File: src/rtl/seg_pkg.sv
// Shared constants and types for the DAC segment recombiner.
// Latency: n/a (package only).
// Backpressure: n/a.
package seg_pkg;

    // Offsets the segmentation stage adds to each code
    localparam int B_OFFSET_DEF = 9;
    localparam int C_OFFSET_DEF = 3;

    // Legal segment code bounds
    localparam int B_MIN = 1;
    localparam int B_MAX = 16;
    localparam int C_MIN = 1;
    localparam int C_MAX = 4;

    // Code and sample widths
    localparam int B_W  = 6;
    localparam int C_W  = 4;
    localparam int Y_W  = 6;
    localparam int BW_W = Y_W - 1;   // offset-removed MSB weight, -8..7
    localparam int C1_W = 3;         // offset-removed LSB weight, -2..1

    // Illegal-code counter
    localparam int ERR_W       = 8;
    localparam int ERR_CNT_MAX = 255;

    // Registered output of the decode stage
    typedef struct packed {
        logic            valid;
        logic            illegal;
        logic [BW_W-1:0] bw;   // two's complement
        logic [C1_W-1:0] c1;   // two's complement
    } dec_t;

endpackage

File: src/rtl/seg_code_decode.sv
// Stage 1: clamps B/C to their legal ranges, removes offsets, flags illegal samples.
// Latency: 1 cycle, in_valid -> dec.valid.
// Backpressure: none; accepts one sample per cycle.
// Ports: clock/rst, in_valid + b_code/c_code in, dec (valid, illegal, bw, c1) out.
module seg_code_decode
    import seg_pkg::*;
#(
    parameter int B_OFFSET = B_OFFSET_DEF,
    parameter int C_OFFSET = C_OFFSET_DEF
) (
    input  logic           clock,
    input  logic           rst,
    input  logic           in_valid,
    input  logic [B_W-1:0] b_code,
    input  logic [C_W-1:0] c_code,
    output dec_t           dec
);

    logic [B_W-1:0] b_cl;
    logic [C_W-1:0] c_cl;
    logic           b_bad;
    logic           c_bad;

    always_comb begin
        b_cl  = b_code;
        b_bad = 1'b0;
        if (b_code < B_W'(B_MIN)) begin
            b_cl  = B_W'(B_MIN);
            b_bad = 1'b1;
        end else if (b_code > B_W'(B_MAX)) begin
            b_cl  = B_W'(B_MAX);
            b_bad = 1'b1;
        end
    end

    always_comb begin
        c_cl  = c_code;
        c_bad = 1'b0;
        if (c_code < C_W'(C_MIN)) begin
            c_cl  = C_W'(C_MIN);
            c_bad = 1'b1;
        end else if (c_code > C_W'(C_MAX)) begin
            c_cl  = C_W'(C_MAX);
            c_bad = 1'b1;
        end
    end

    // Data fields only load on a valid sample; valid itself follows in_valid
    // so a bubble drains through the pipeline.
    always_ff @(posedge clock or posedge rst) begin
        if (rst) begin
            dec <= '0;
        end else begin
            dec.valid <= in_valid;
            if (in_valid) begin
                // one illegal event per sample even when both codes are bad
                dec.illegal <= b_bad | c_bad;
                dec.bw      <= BW_W'(b_cl - B_W'(B_OFFSET));
                dec.c1      <= C1_W'(c_cl - C_W'(C_OFFSET));
            end
        end
    end

endmodule

File: src/rtl/segment_recombiner.sv
// Rebuilds the signed DAC sample from MSB/LSB segment codes, sums it over a
// 2^LOG2_WIN window and tracks illegal codes. Latency: y 2 cycles after
// in_valid, sum_valid 1 cycle after the window's last y_valid. No backpressure.
// Ports: clock/rst, in_valid/B/C/clear in; y_out/y_valid, sum_out/sum_valid,
// range_err (sticky) and err_count (saturating) out.
module segment_recombiner
    import seg_pkg::*;
#(
    parameter int LOG2_WIN = 4,
    parameter int B_OFFSET = B_OFFSET_DEF,
    parameter int C_OFFSET = C_OFFSET_DEF
) (
    input  logic                           clock,
    input  logic                           rst,
    input  logic                           in_valid,
    input  logic [B_W-1:0]                 B,
    input  logic [C_W-1:0]                 C,
    input  logic                           clear,
    output logic signed [Y_W-1:0]          y_out,
    output logic                           y_valid,
    output logic signed [Y_W+LOG2_WIN-1:0] sum_out,
    output logic                           sum_valid,
    output logic                           range_err,
    output logic [ERR_W-1:0]               err_count
);

    localparam int SUM_W = Y_W + LOG2_WIN;

    dec_t                 dec;
    logic [Y_W-1:0]       y_next;
    logic [SUM_W-1:0]     y_ext;
    logic [SUM_W-1:0]     acc;
    logic [LOG2_WIN-1:0]  win_cnt;

    seg_code_decode #(
        .B_OFFSET (B_OFFSET),
        .C_OFFSET (C_OFFSET)
    ) u_decode (
        .clock    (clock),
        .rst      (rst),
        .in_valid (in_valid),
        .b_code   (B),
        .c_code   (C),
        .dec      (dec)
    );

    // y = 2*bw - c1. {bw,0} is exactly 2*bw at Y_W bits, and the result
    // range -17..16 fits Y_W signed, so modular arithmetic is exact.
    assign y_next = {dec.bw, 1'b0} - {{(Y_W-C1_W){dec.c1[C1_W-1]}}, dec.c1};

    assign y_ext = {{LOG2_WIN{y_out[Y_W-1]}}, y_out};

    // Stage 2: recombine. y_out holds between strobes.
    always_ff @(posedge clock or posedge rst) begin
        if (rst) begin
            y_out   <= '0;
            y_valid <= 1'b0;
        end else begin
            y_valid <= dec.valid;
            if (dec.valid) begin
                y_out <= y_next;
            end
        end
    end

    // Window accumulator fed from the registered sample. A sample landing on
    // the same cycle as clear is dropped so the new window starts empty.
    always_ff @(posedge clock or posedge rst) begin
        if (rst) begin
            acc       <= '0;
            win_cnt   <= '0;
            sum_out   <= '0;
            sum_valid <= 1'b0;
        end else begin
            sum_valid <= 1'b0;
            if (clear) begin
                acc     <= '0;
                win_cnt <= '0;
            end else if (y_valid) begin
                if (win_cnt == {LOG2_WIN{1'b1}}) begin
                    sum_out   <= acc + y_ext;
                    sum_valid <= 1'b1;
                    acc       <= '0;
                    win_cnt   <= '0;
                end else begin
                    acc     <= acc + y_ext;
                    win_cnt <= win_cnt + LOG2_WIN'(1);
                end
            end
        end
    end

    // Error tracking off the decode-stage flag. An illegal sample sitting in
    // the decode register while clear is high still counts, after the clear.
    always_ff @(posedge clock or posedge rst) begin
        if (rst) begin
            range_err <= 1'b0;
            err_count <= '0;
        end else begin
            if (dec.valid && dec.illegal) begin
                range_err <= 1'b1;
                if (clear) begin
                    err_count <= ERR_W'(1);
                end else if (err_count != ERR_W'(ERR_CNT_MAX)) begin
                    err_count <= err_count + ERR_W'(1);
                end
            end else if (clear) begin
                range_err <= 1'b0;
                err_count <= '0;
            end
        end
    end

endmodule

File: config.mk
export PLATFORM = asap7
export DESIGN_NAME = segment_recombiner
export DESIGN_NICKNAME = d
export VERILOG_FILES = /design/src/rtl/seg_pkg.sv /design/src/rtl/seg_code_decode.sv /design/src/rtl/segment_recombiner.sv
export SDC_FILE = /design/constraint.sdc
export NUM_CORES = 1
export LEC_CHECK = 0
export BUFFER_PORTS_ARGS = -buffer_cell BUFx2_ASAP7_75t_R
export CAP_MARGIN = 20
export CORE_MARGIN = 1
export CORE_UTILIZATION = 55
export CORNER = TC
export DETAILED_ROUTE_END_ITERATION = 12
export GPL_TIMING_DRIVEN = 0
export PLACE_DENSITY = 0.84
export SYNTH_ARGS = -nofsm -noshare
export SYNTH_HDL_FRONTEND = slang
export SYNTH_SLANG_ARGS = --single-unit
File: constraint.sdc
# times in ps, capacitances in fF
create_clock -name clock -period 430 [get_ports clock]
set_input_delay 43 -clock clock [delete_from_list [all_inputs] [get_ports clock]]
set_output_delay 43 -clock clock [all_outputs]
set_load 1 [all_outputs]
==> results.tsv, run 1 <==
metric	value	unit
commonest non-fill, non-tap cell in the layout	BUFx2	
final slew viol count	0	
post-synth cell types	34	
kind of start point of the critical path	flop	
final worst clock skew	7.15	ps
Resize count post-CTS	0	
Worst Path Required	466	ps
Via Count	2856	
Via density	6.14	
critical path class	reg -> reg	
area grow syn2layout	18.9	%
vias in the first global route	2639	
Gate power share	0.428	
Mapped Avg Cell Area	0.141	sq um
# clock sinks	49	
area leader, netlist	DFFASRHQNx1	
P_leak	0.0358	uW
crit path from	y_out[0]	
Cells after Synth	301	
Final setup viols	0	
Simple-Gate Fraction of Synth Area	0.183	
post-synth top area share	0.438	
Switching Fraction	0.385	
Hold Slack	5.00	ps
ANT cells	0	
Hold Path Class	in -> reg	
RD Place Congestion	0.530	
r2r endpoint	acc[6]	
top cells by area, synth	DFFASRHQNx1 44%, OA21x2 5.8%, XNOR2x2 5.3%	
Worst-path clk slew	43	ps
HPWL Detailed	530	um
clock share of power	0.177	
Root Driver	BUFx2	
biggest cell delay along the critical path	90	ps
final hold viol count	0	
fraction of layout cells with a size suffix above 1	0.339	
Clock Path Buffers	2	
largest family of logic cells by synthesized area	compound AO/OA/AOI/OAI gates	
commonest cells after routing, fill and taps aside	60 x BUFx2, 49 x INVx1, 49 x DFFASRHQNx1, 49 x TIEHIx1, 24 x OA21x2	
outcome	completed	
GRT Total Usage	0.0736	
Compound-Gate Fraction of Synth Area	0.191	
Num CTS Buffers	5	
Worst Path Max Fanout	6	
fin util	0.668	
M2 wire length	221	um
Tmin final	362	ps
CTS tree	done	
Crit path arrival time	397	ps
sequential area share after synthesis	0.438	
DIE WIDTH	10.8	um
PwrDens	6620	nW/um^2
largest net degree at the start of global routing	31	
net switching power	129	uW
input/output buffers	39	
Worst VDD drop	0.00237	V
worst setup path end	acc[6]	
RSZ-0062 raised after global routing	no	
Syn Std Cell Area	42.4	sq um
full die area	116	sq um
Synth Register Bits	49	
first-pass GRT wire length	1110	um
max cap viols	0	
Core Box Area	75.6	sq um
Setup TNS	0	ps
Initial Util	0.562	
DRC viols	0	
DR WL M3	358	um
Synth Warn #	1	
routed wl M4	58	um
grt total ovfl	0	
initial DRC count	77	
Slew @ Worst Pin	125	ps
cell internal pwr	206	uW
Post-layout nets	417	
Core Rows	32	
Die H	10.8	um
final worst path period share	0.841	
Ports	41	
Rel. slew slack	0.611	
antenna viol nets, final	0	
Crit-path slowest cell	DFFASRHQNx1	
fill count	399	
Critical Path Sink Type	flop	
CTS H-tree lvls	2	
R2R setup slack	68	ps
FF-to-FF path depth	8	
CP most frequent cell	OA21x2	
Reg-to-Reg Start	y_out[0]	
part of the power in registers	0.395	
final wirelength	663	um
drt first pass iters	4	
xor/xnor share of the synthesized area	0.0921	
cell breakdown of the critical path	NOR2x1 > FAx1 > MAJx2 > AO21x1 > OA21x2 > OR4x1 > OA21x2 > OAI21x1	
DR WL/cell	1.43	um
FMAX	2770	MHz
post-synthesis adder-cell area fraction	0.0206	
clock latency on the worst-skew pair	57	ps
## cell usage after synthesis
master and number:
OAI22x1 5, MAJx2 2, AO32x1 2, AO21x2 2
BUFx4f 1, INVx2 1, FAx1 3, AND4x1 4
OA211x2 3, INVx1 50, DFFASRHQNx1 49, AOI21x1 6
XNOR2x1 4, NOR2x1 9, OR3x1 11, AND5x1 1
XOR2x2 6, NOR3x1 1, AND3x1 13, AND2x2 14
OR4x1 9, XNOR2x2 14, AO21x1 16, OR5x1 1
OAI21x1 16, TIEHIx1 1, OR2x2 3, BUFx2 10
BUFx3 1, OR3x2 1, NAND2x1 16, OA222x2 1
OA21x2 24, NAND3x1 1
## worst max-delay path: cells and delay by family, from the launching register on
kind | cells | cell delay, ps
AOI/OAI and AO/OA | 4 | 99
adders and majority gates | 2 | 72
DFF | 1 | 90
and+or+nand+nor | 2 | 79
## stage by stage
stage / setup WS, ps / total power, uW / std cells / instance area (sq um)
floorplan: 90.2 / 258 / 349 / 44.5
global route: 56.9 / 346 / 465 / 50.5
detailed placement: 71.8 / 278 / 453 / 49.6
CTS: 67.2 / 335 / 465 / 50.5
finish: 68.5 / 334 / 465 / 50.5
global placement: 75.4 / 275 / 452 / 49.3
## timing repair
item	CTS	global route
hold buffers	4	0
hold endpoints to repair	12	0
setup buffers	0	0
## logic make-up after synthesis
kind of cell / count (synthesis)
simple gates: 84
flops: 49
buf+inv: 63
xor+xnor: 24
fa+ha+maj: 5
other cells: 1
compound gates: 75
## final cells by class
type | instances | area, sq um | share of cell area
Multi-Input combinational cell | 188 | 20.6 | 0.409
Sequential cell | 49 | 18.6 | 0.368
Timing Repair Buffer | 44 | 3.46 | 0.0685
Inverter | 51 | 2.26 | 0.0448
Tie cell | 49 | 2.14 | 0.0425
Tap cell | 64 | 1.87 | 0.0370
Buffer | 12 | 0.933 | 0.0185
Clock buffer | 7 | 0.510 | 0.0101
Clock inverter | 1 | 0.0875 | 0.00173
## power by group through the flow
stage	logic [uW]	clock network [uW]	registers [uW]
finish	143	59.3	132
global route	150	62.9	133
CTS	143	59.5	132
detailed placement	142	0	136
global placement	139	0	136
floorplan	124	0	134
## layer usage
layer / track usage / up-vias / share of wire
M7: 0 / - / 0
M6: 0 / 0 / 0
M5: 0.0174 / 0 / 0.036
M4: 0.0239 / 29 / 0.087
M3: 0.165 / 146 / 0.54
M2: 0.151 / 1553 / 0.33
M1: - / 1128 / -
## how the worst min path moves through the flow
stage,startpoint,end,slack (ps),depth (start not counted)
CTS,C[3],u_decode.dec[2],4,3
finish,C[3],u_decode.dec[2],5,3
floorplan,in_valid,u_decode.dec[9],33,0
global route,C[3],u_decode.dec[2],1,3
global placement,in_valid,u_decode.dec[9],50,1
detailed placement,in_valid,u_decode.dec[9],50,1
## flip-flops by register name, indices dropped and copies added, names as in the netlist
name,flops
sum_valid,1
u_decode.dec,8
sum_out,10
acc,10
win_cnt,4
range_err,1
err_count,8
y_out,6
y_valid,1
(Power assumes the default switching activity.)
==> run 2, diff against run 1 <==
==> constraint.sdc (replaced) <==
# times in ps, capacitances in fF
create_clock -name clock -period 340 [get_ports clock]
set_input_delay 34 -clock clock [delete_from_list [all_inputs] [get_ports clock]]
set_output_delay 34 -clock clock [all_outputs]
set_load 1 [all_outputs]
==> results.tsv, run 2 (synthesis gave the netlist of run 1 again) <==
metric	value	unit	change
outcome	completed		unchanged
Layout Cells excl Fill	471		was 465
HPWL Detailed	530	um	unchanged
Switching Fraction	0.384		was 0.385
Tmin final	335	ps	was 362 ps
antenna viol nets, final	0		unchanged
PwrDens	8450	nW/um^2	was 6620 nW/um^2
part of the power in registers	0.384		was 0.395
Core Rows	32		unchanged
final worst slack	4.94	ps	was 68.5 ps
FF+latch area	18.6	sq um	unchanged
Ports	41		unchanged
clock share of power	0.174		was 0.177
Placed Cells	453		unchanged
commonest non-fill, non-tap cell in the layout	BUFx2		unchanged
drt first pass iters	4		unchanged
Post-layout nets	423		was 417
Gate power share	0.442		was 0.428
grt total ovfl	0		unchanged
Rel. slew slack	0.614		was 0.611
final hold viol count	0		unchanged
vias in the first global route	2655		was 2,639
Critical Path Sink Type	flop		unchanged
Clock Path Buffers	2		unchanged
Root Driver	BUFx2		unchanged
max cap viols	0		unchanged
final worst path period share	0.985		was 0.841
fill count	394		was 399
Slew @ Worst Pin	123	ps	was 125 ps
cell internal pwr	265	uW	was 206 uW
initial DRC count	71		was 77
ANT cells	0		unchanged
Worst VDD drop	0.00310	V	was 0.00237 V
final worst clock skew	7.27	ps	was 7.15 ps
Hold Path Class	in -> async		was in -> reg
final slew viol count	0		unchanged
Num CTS Buffers	5		unchanged
FF-to-FF path depth	8		unchanged
largest net degree at the start of global routing	31		unchanged
first-pass GRT wire length	1110	um	about the same
CTS tree	done		unchanged
GRT Total Usage	0.0740		was 0.0736
clock latency on the worst-skew pair	57	ps	about the same
full die area	116	sq um	unchanged
Worst-path clk slew	45	ps	was 43 ps
area grow syn2layout	20.1	%	was 18.9%
net switching power	166	uW	was 129 uW
DP Worst Slack	-18.2	ps	was 71.8 ps
Final setup viols	0		unchanged
kind of start point of the critical path	flop		unchanged
fraction of layout cells with a size suffix above 1	0.351		was 0.339
critical path class	reg -> reg		unchanged
P_leak	0.0365	uW	was 0.0358 uW
commonest cells after routing, fill and taps aside	62 x BUFx2, 49 x DFFASRHQNx1, 49 x TIEHIx1		was 60 x BUFx2, 49 x INVx1, 49 x DFFASRHQNx1, 49 x TIEHIx1, 24 x OA21x2
final wirelength	679	um	was 663 um
DRC viols	0		unchanged
FMAX	2980	MHz	was 2770 MHz
# clock sinks	49		unchanged
RD Place Congestion	0.530		unchanged
Multi-input gate area	20.6	sq um	unchanged
Worst Path Max Fanout	3		was 6
Via density	6.12		was 6.14
Die H	10.8	um	unchanged
input/output buffers	39		unchanged
DIE WIDTH	10.8	um	unchanged
DR WL/cell	1.44	um	was 1.43 um
CTS H-tree lvls	2		unchanged
largest registers	acc x10, sum_out x10		unchanged
Via Count	2883		was 2,856
Core Box Area	75.6	sq um	unchanged
Setup TNS	0	ps	unchanged
Initial Util	0.562		unchanged
Crit path arrival time	371	ps	was 397 ps
Worst Path Required	376	ps	was 466 ps
run 2: changes by cell type in the layout (fill, tap and decap cells not counted), sizes merged:
| cell | change |
|---|---|
| BUF | +6 |
run 2: layer usage:
metal	wire length [um]	vias to the layer above	track usage
M3	370	160	0.166
M5	24	0	0.0174
M7	0	-	0
M1	-	1140	-
M4	57	28	0.0232
M2	227	1555	0.152
M6	0	0	0
run 2: final cells by class:
| cell class | count | share of cell area |
|---|---|---|
| sequential | 49 | 0.364 |
| multi-input combinational | 188 | 0.405 |
| inverter | 51 | 0.0446 |
| buffer | 12 | 0.0183 |
| tap | 64 | 0.0366 |
| timing repair buffer | 50 | 0.0775 |
| clock inverter | 1 | 0.00172 |
| clock buffer | 7 | 0.0100 |
| tie | 49 | 0.0420 |
run 2: power groups by stage:
stage          clock [uW]  sequential, uW  combinational (uW)
3_3_place_gp            0             172                 176
3_5_place_dp            0             172                 180
2_1_floorplan           0             169                 157
5_1_grt              79.6             167                 199
6_report             74.9             166                 190
4_1_cts              75.2             165                 187
run 2: worst max-delay path: stages, from the launching register on:
cell	delay, ps
DFFASRHQNx1	76
INVx1	25
FAx1	29
MAJx2	38
AO21x1	28
OA21x2	27
OR4x1	46
OA21x2	32
OAI21x1	12
run 2: worst paths after layout:
kind	from	end	slack, ps
worst max-delay path	acc[1]	acc[6]	5
worst min-delay path	rst	win_cnt[2]	4
worst max register to register	acc[1]	acc[6]	5
worst min register to register	u_decode.dec[3]	u_decode.dec[3]	54
max in group asynchronous	rst	u_decode.dec[0]	258
min in group clock	in_valid	u_decode.dec[9]	4
run 2: stage by stage:
| step | area (sq um) | hold WS (ps) | total power [uW] | utilization |
|---|---|---|---|---|
| 2_1_floorplan | 44.5 | 23.6 | 326 | - |
| 3_3_place_gp | 49.3 | 40.6 | 348 | 0.652 |
| 3_5_place_dp | 49.6 | 40.8 | 352 | 0.656 |
| 4_1_cts | 50.8 | 4.08 | 427 | 0.672 |
| 5_1_grt | 51.0 | 1.41 | 445 | 0.675 |
| 6_report | 51.0 | 3.69 | 431 | 0.675 |
run 2: repair_timing:
item,4_1_cts,5_1_grt
pin swaps,0,3
resized for setup,0,1
setup buffers,2,2
endpoints found under the setup margin,2,2
hold endpoints to repair,23,0
hold buffers,6,0
==> run 3, diff against run 2 <==
--- a/config.mk
+++ b/config.mk
@@ -8,11 +8,11 @@
 export BUFFER_PORTS_ARGS = -buffer_cell BUFx2_ASAP7_75t_R
 export CAP_MARGIN = 20
 export CORE_MARGIN = 1
-export CORE_UTILIZATION = 55
+export CORE_UTILIZATION = 45
 export CORNER = TC
 export DETAILED_ROUTE_END_ITERATION = 12
 export GPL_TIMING_DRIVEN = 0
-export PLACE_DENSITY = 0.84
+export PLACE_DENSITY = 0.72
 export SYNTH_ARGS = -nofsm -noshare
 export SYNTH_HDL_FRONTEND = slang
 export SYNTH_SLANG_ARGS = --single-unit
==> results.tsv, run 3 (synthesis gave the netlist of run 1 again) <==
metric	value	unit	change
outcome	completed		unchanged
CP most frequent cell	OA21x2		unchanged
final worst path period share	0.975		was 0.985
cell breakdown of the critical path	INVx1 > FAx1 > MAJx2 > AO21x1 > OA21x2 > OR4x1 > OA21x2 > OAI21x1		unchanged
Core Box Area	91.3	sq um	was 75.6 sq um
final worst clock skew	7.25	ps	was 7.27 ps
full die area	137	sq um	was 116 sq um
FMAX	3020	MHz	was 2980 MHz
Worst Path Max Fanout	3		unchanged
Die H	11.7	um	was 10.8 um
antenna viol nets, final	0		unchanged
critical path class	reg -> reg		unchanged
cell internal pwr	275	uW	was 265 uW
R2R setup slack	9	ps	was 5 ps
commonest cells after routing, fill and taps aside	61 x BUFx2, 49 x DFFASRHQNx1, 49 x TIEHIx1		was 62 x BUFx2, 49 x DFFASRHQNx1, 49 x TIEHIx1
clock latency on the worst-skew pair	57	ps	about the same
FF-to-FF path depth	8		unchanged
Core Rows	35		was 32
critical path's top delay family	compound AO/OA/AOI/OAI gates		unchanged
Worst-path clk slew	45	ps	about the same
Crit path arrival time	367	ps	was 371 ps
Hold Slack	4.76	ps	was 3.69 ps
Hold Path Class	in -> reg		was in -> async
HPWL Detailed	537	um	was 530 um
post-route cell area	51.4	sq um	was 51.0 sq um
Worst Path Required	376	ps	about the same
Post-layout nets	425		was 423
DR WL/cell	1.41	um	was 1.44 um
total power	440	uW	was 431 uW
Worst Hold Endpoint	u_decode.dec[9]		
Via density	5.97		was 6.12
CTS H-tree lvls	2		unchanged
ANT cells	0		unchanged
DRC viols	0		unchanged
Rel. slew slack	0.621		was 0.614
first-pass GRT wire length	1170	um	was 1110 um
initial DRC count	98		was 71
drt first pass iters	4		unchanged
Tmin final	331	ps	was 335 ps
largest registers	acc x10, sum_out x10		unchanged
Setup TNS	0	ps	unchanged
Root Driver	BUFx2		unchanged
vias in the first global route	2822		was 2,655
Reg-to-Reg Start	acc[1]		unchanged
Clock Path Buffers	2		unchanged
Via Count	2860		was 2,883
grt total ovfl	0		unchanged
# clock sinks	49		unchanged
WP buf/inv	1		unchanged
commonest non-fill, non-tap cell in the layout	BUFx2		unchanged
worst hold start	in_valid		
Num CTS Buffers	5		unchanged
Switching Fraction	0.375		was 0.384
DIE WIDTH	11.7	um	was 10.8 um
fraction of layout cells with a size suffix above 1	0.355		was 0.351
input/output buffers	39		unchanged
max cap viols	0		unchanged
Crit-path slowest cell	DFFASRHQNx1		unchanged
final hold viol count	0		unchanged
P_leak	0.0370	uW	was 0.0365 uW
Ports	41		unchanged
Critical Path Sink Type	flop		unchanged
part of the power in registers	0.374		was 0.384
Slew @ Worst Pin	121	ps	was 123 ps
clock share of power	0.184		was 0.174
RD Place Congestion	0.546		was 0.530
r2r endpoint	acc[6]		unchanged
Post-DP Area	49.8	sq um	was 49.6 sq um
Worst VDD drop	0.00292	V	was 0.00310 V
GRT Total Usage	0.0631		was 0.0740
kind of start point of the critical path	flop		unchanged
Worst Hold Depth	3		
biggest cell delay along the critical path	71	ps	was 76 ps
Gate power share	0.442		about the same
Initial Util	0.465		was 0.562
net switching power	165	uW	was 166 uW
Final setup viols	0		unchanged
final wirelength	676	um	was 679 um
PwrDens	8560	nW/um^2	was 8450 nW/um^2
largest net degree at the start of global routing	30		was 31
CTS tree	done		unchanged
area grow syn2layout	21.2	%	was 20.1%
final slew viol count	0		unchanged
-- run 3: power groups by stage --
stage          clock (uW)  combinational, uW  sequential (uW)
4_1_cts              83.0                187              165
5_1_grt              87.1                204              166
3_3_place_gp            0                177              172
6_report             81.1                195              165
3_5_place_dp            0                180              172
2_1_floorplan           0                157              169
-- run 3: routing by layer --
| layer | up-vias | track usage | wire (um) |
|---|---|---|---|
| M7 | - | 0 | 0 |
| M6 | 0 | 0 | 0 |
| M5 | 0 | 0.0198 | 24 |
| M4 | 26 | 0.0194 | 49 |
| M3 | 98 | 0.134 | 349 |
| M2 | 1593 | 0.134 | 252 |
| M1 | 1143 | - | - |
-- run 3: worst max-delay path by stage --
| stage | from | to | slack, ps | depth (start not counted) |
|---|---|---|---|---|
| after floorplan | y_out[0] | acc[6] | 0.2 | 8 |
| after global placement | y_out[0] | acc[6] | -15 | 8 |
| after detailed placement | y_out[0] | acc[6] | -18 | 8 |
| after CTS | y_out[1] | acc[6] | 0.7 | 8 |
| after global routing | y_out[0] | acc[6] | -0.05 | 8 |
| final | acc[1] | acc[6] | 9 | 8 |
-- run 3: timing repair --
item                                    CTS  global route
hold buffers                              6             0
endpoints found under the setup margin    2             2
endpoints found under the hold margin    24             0
resized for setup                         0             1
pin swaps                                 0             2
setup buffers                             2             4
-- run 3: area by class of cell --
class | count | area (sq um)
plain buffers | 12 | 0.933
clock buffers | 7 | 0.612
clock inverters | 1 | 0.0729
fillers | 482 | 39.9
inverters | 51 | 2.27
multi-input cells | 188 | 20.6
flip-flops and latches | 49 | 18.6
well taps | 70 | 2.04
tie cells | 49 | 2.14
repair buffers | 52 | 4.13
-- run 3: worst min-delay path: stages --
cell   delay, ps
BUFx2         15
BUFx2         18
BUFx2         18
-- run 3: per-stage QoR --
stage | utilization | setup slack (ps) | instances
final | 0.563 | 8.58 | 479
after global routing | 0.563 | -0.0492 | 479
after CTS | 0.559 | 0.693 | 475
after detailed placement | 0.545 | -18.0 | 459
after global placement | 0.541 | -14.6 | 458
after floorplan | - | 0.249 | 349
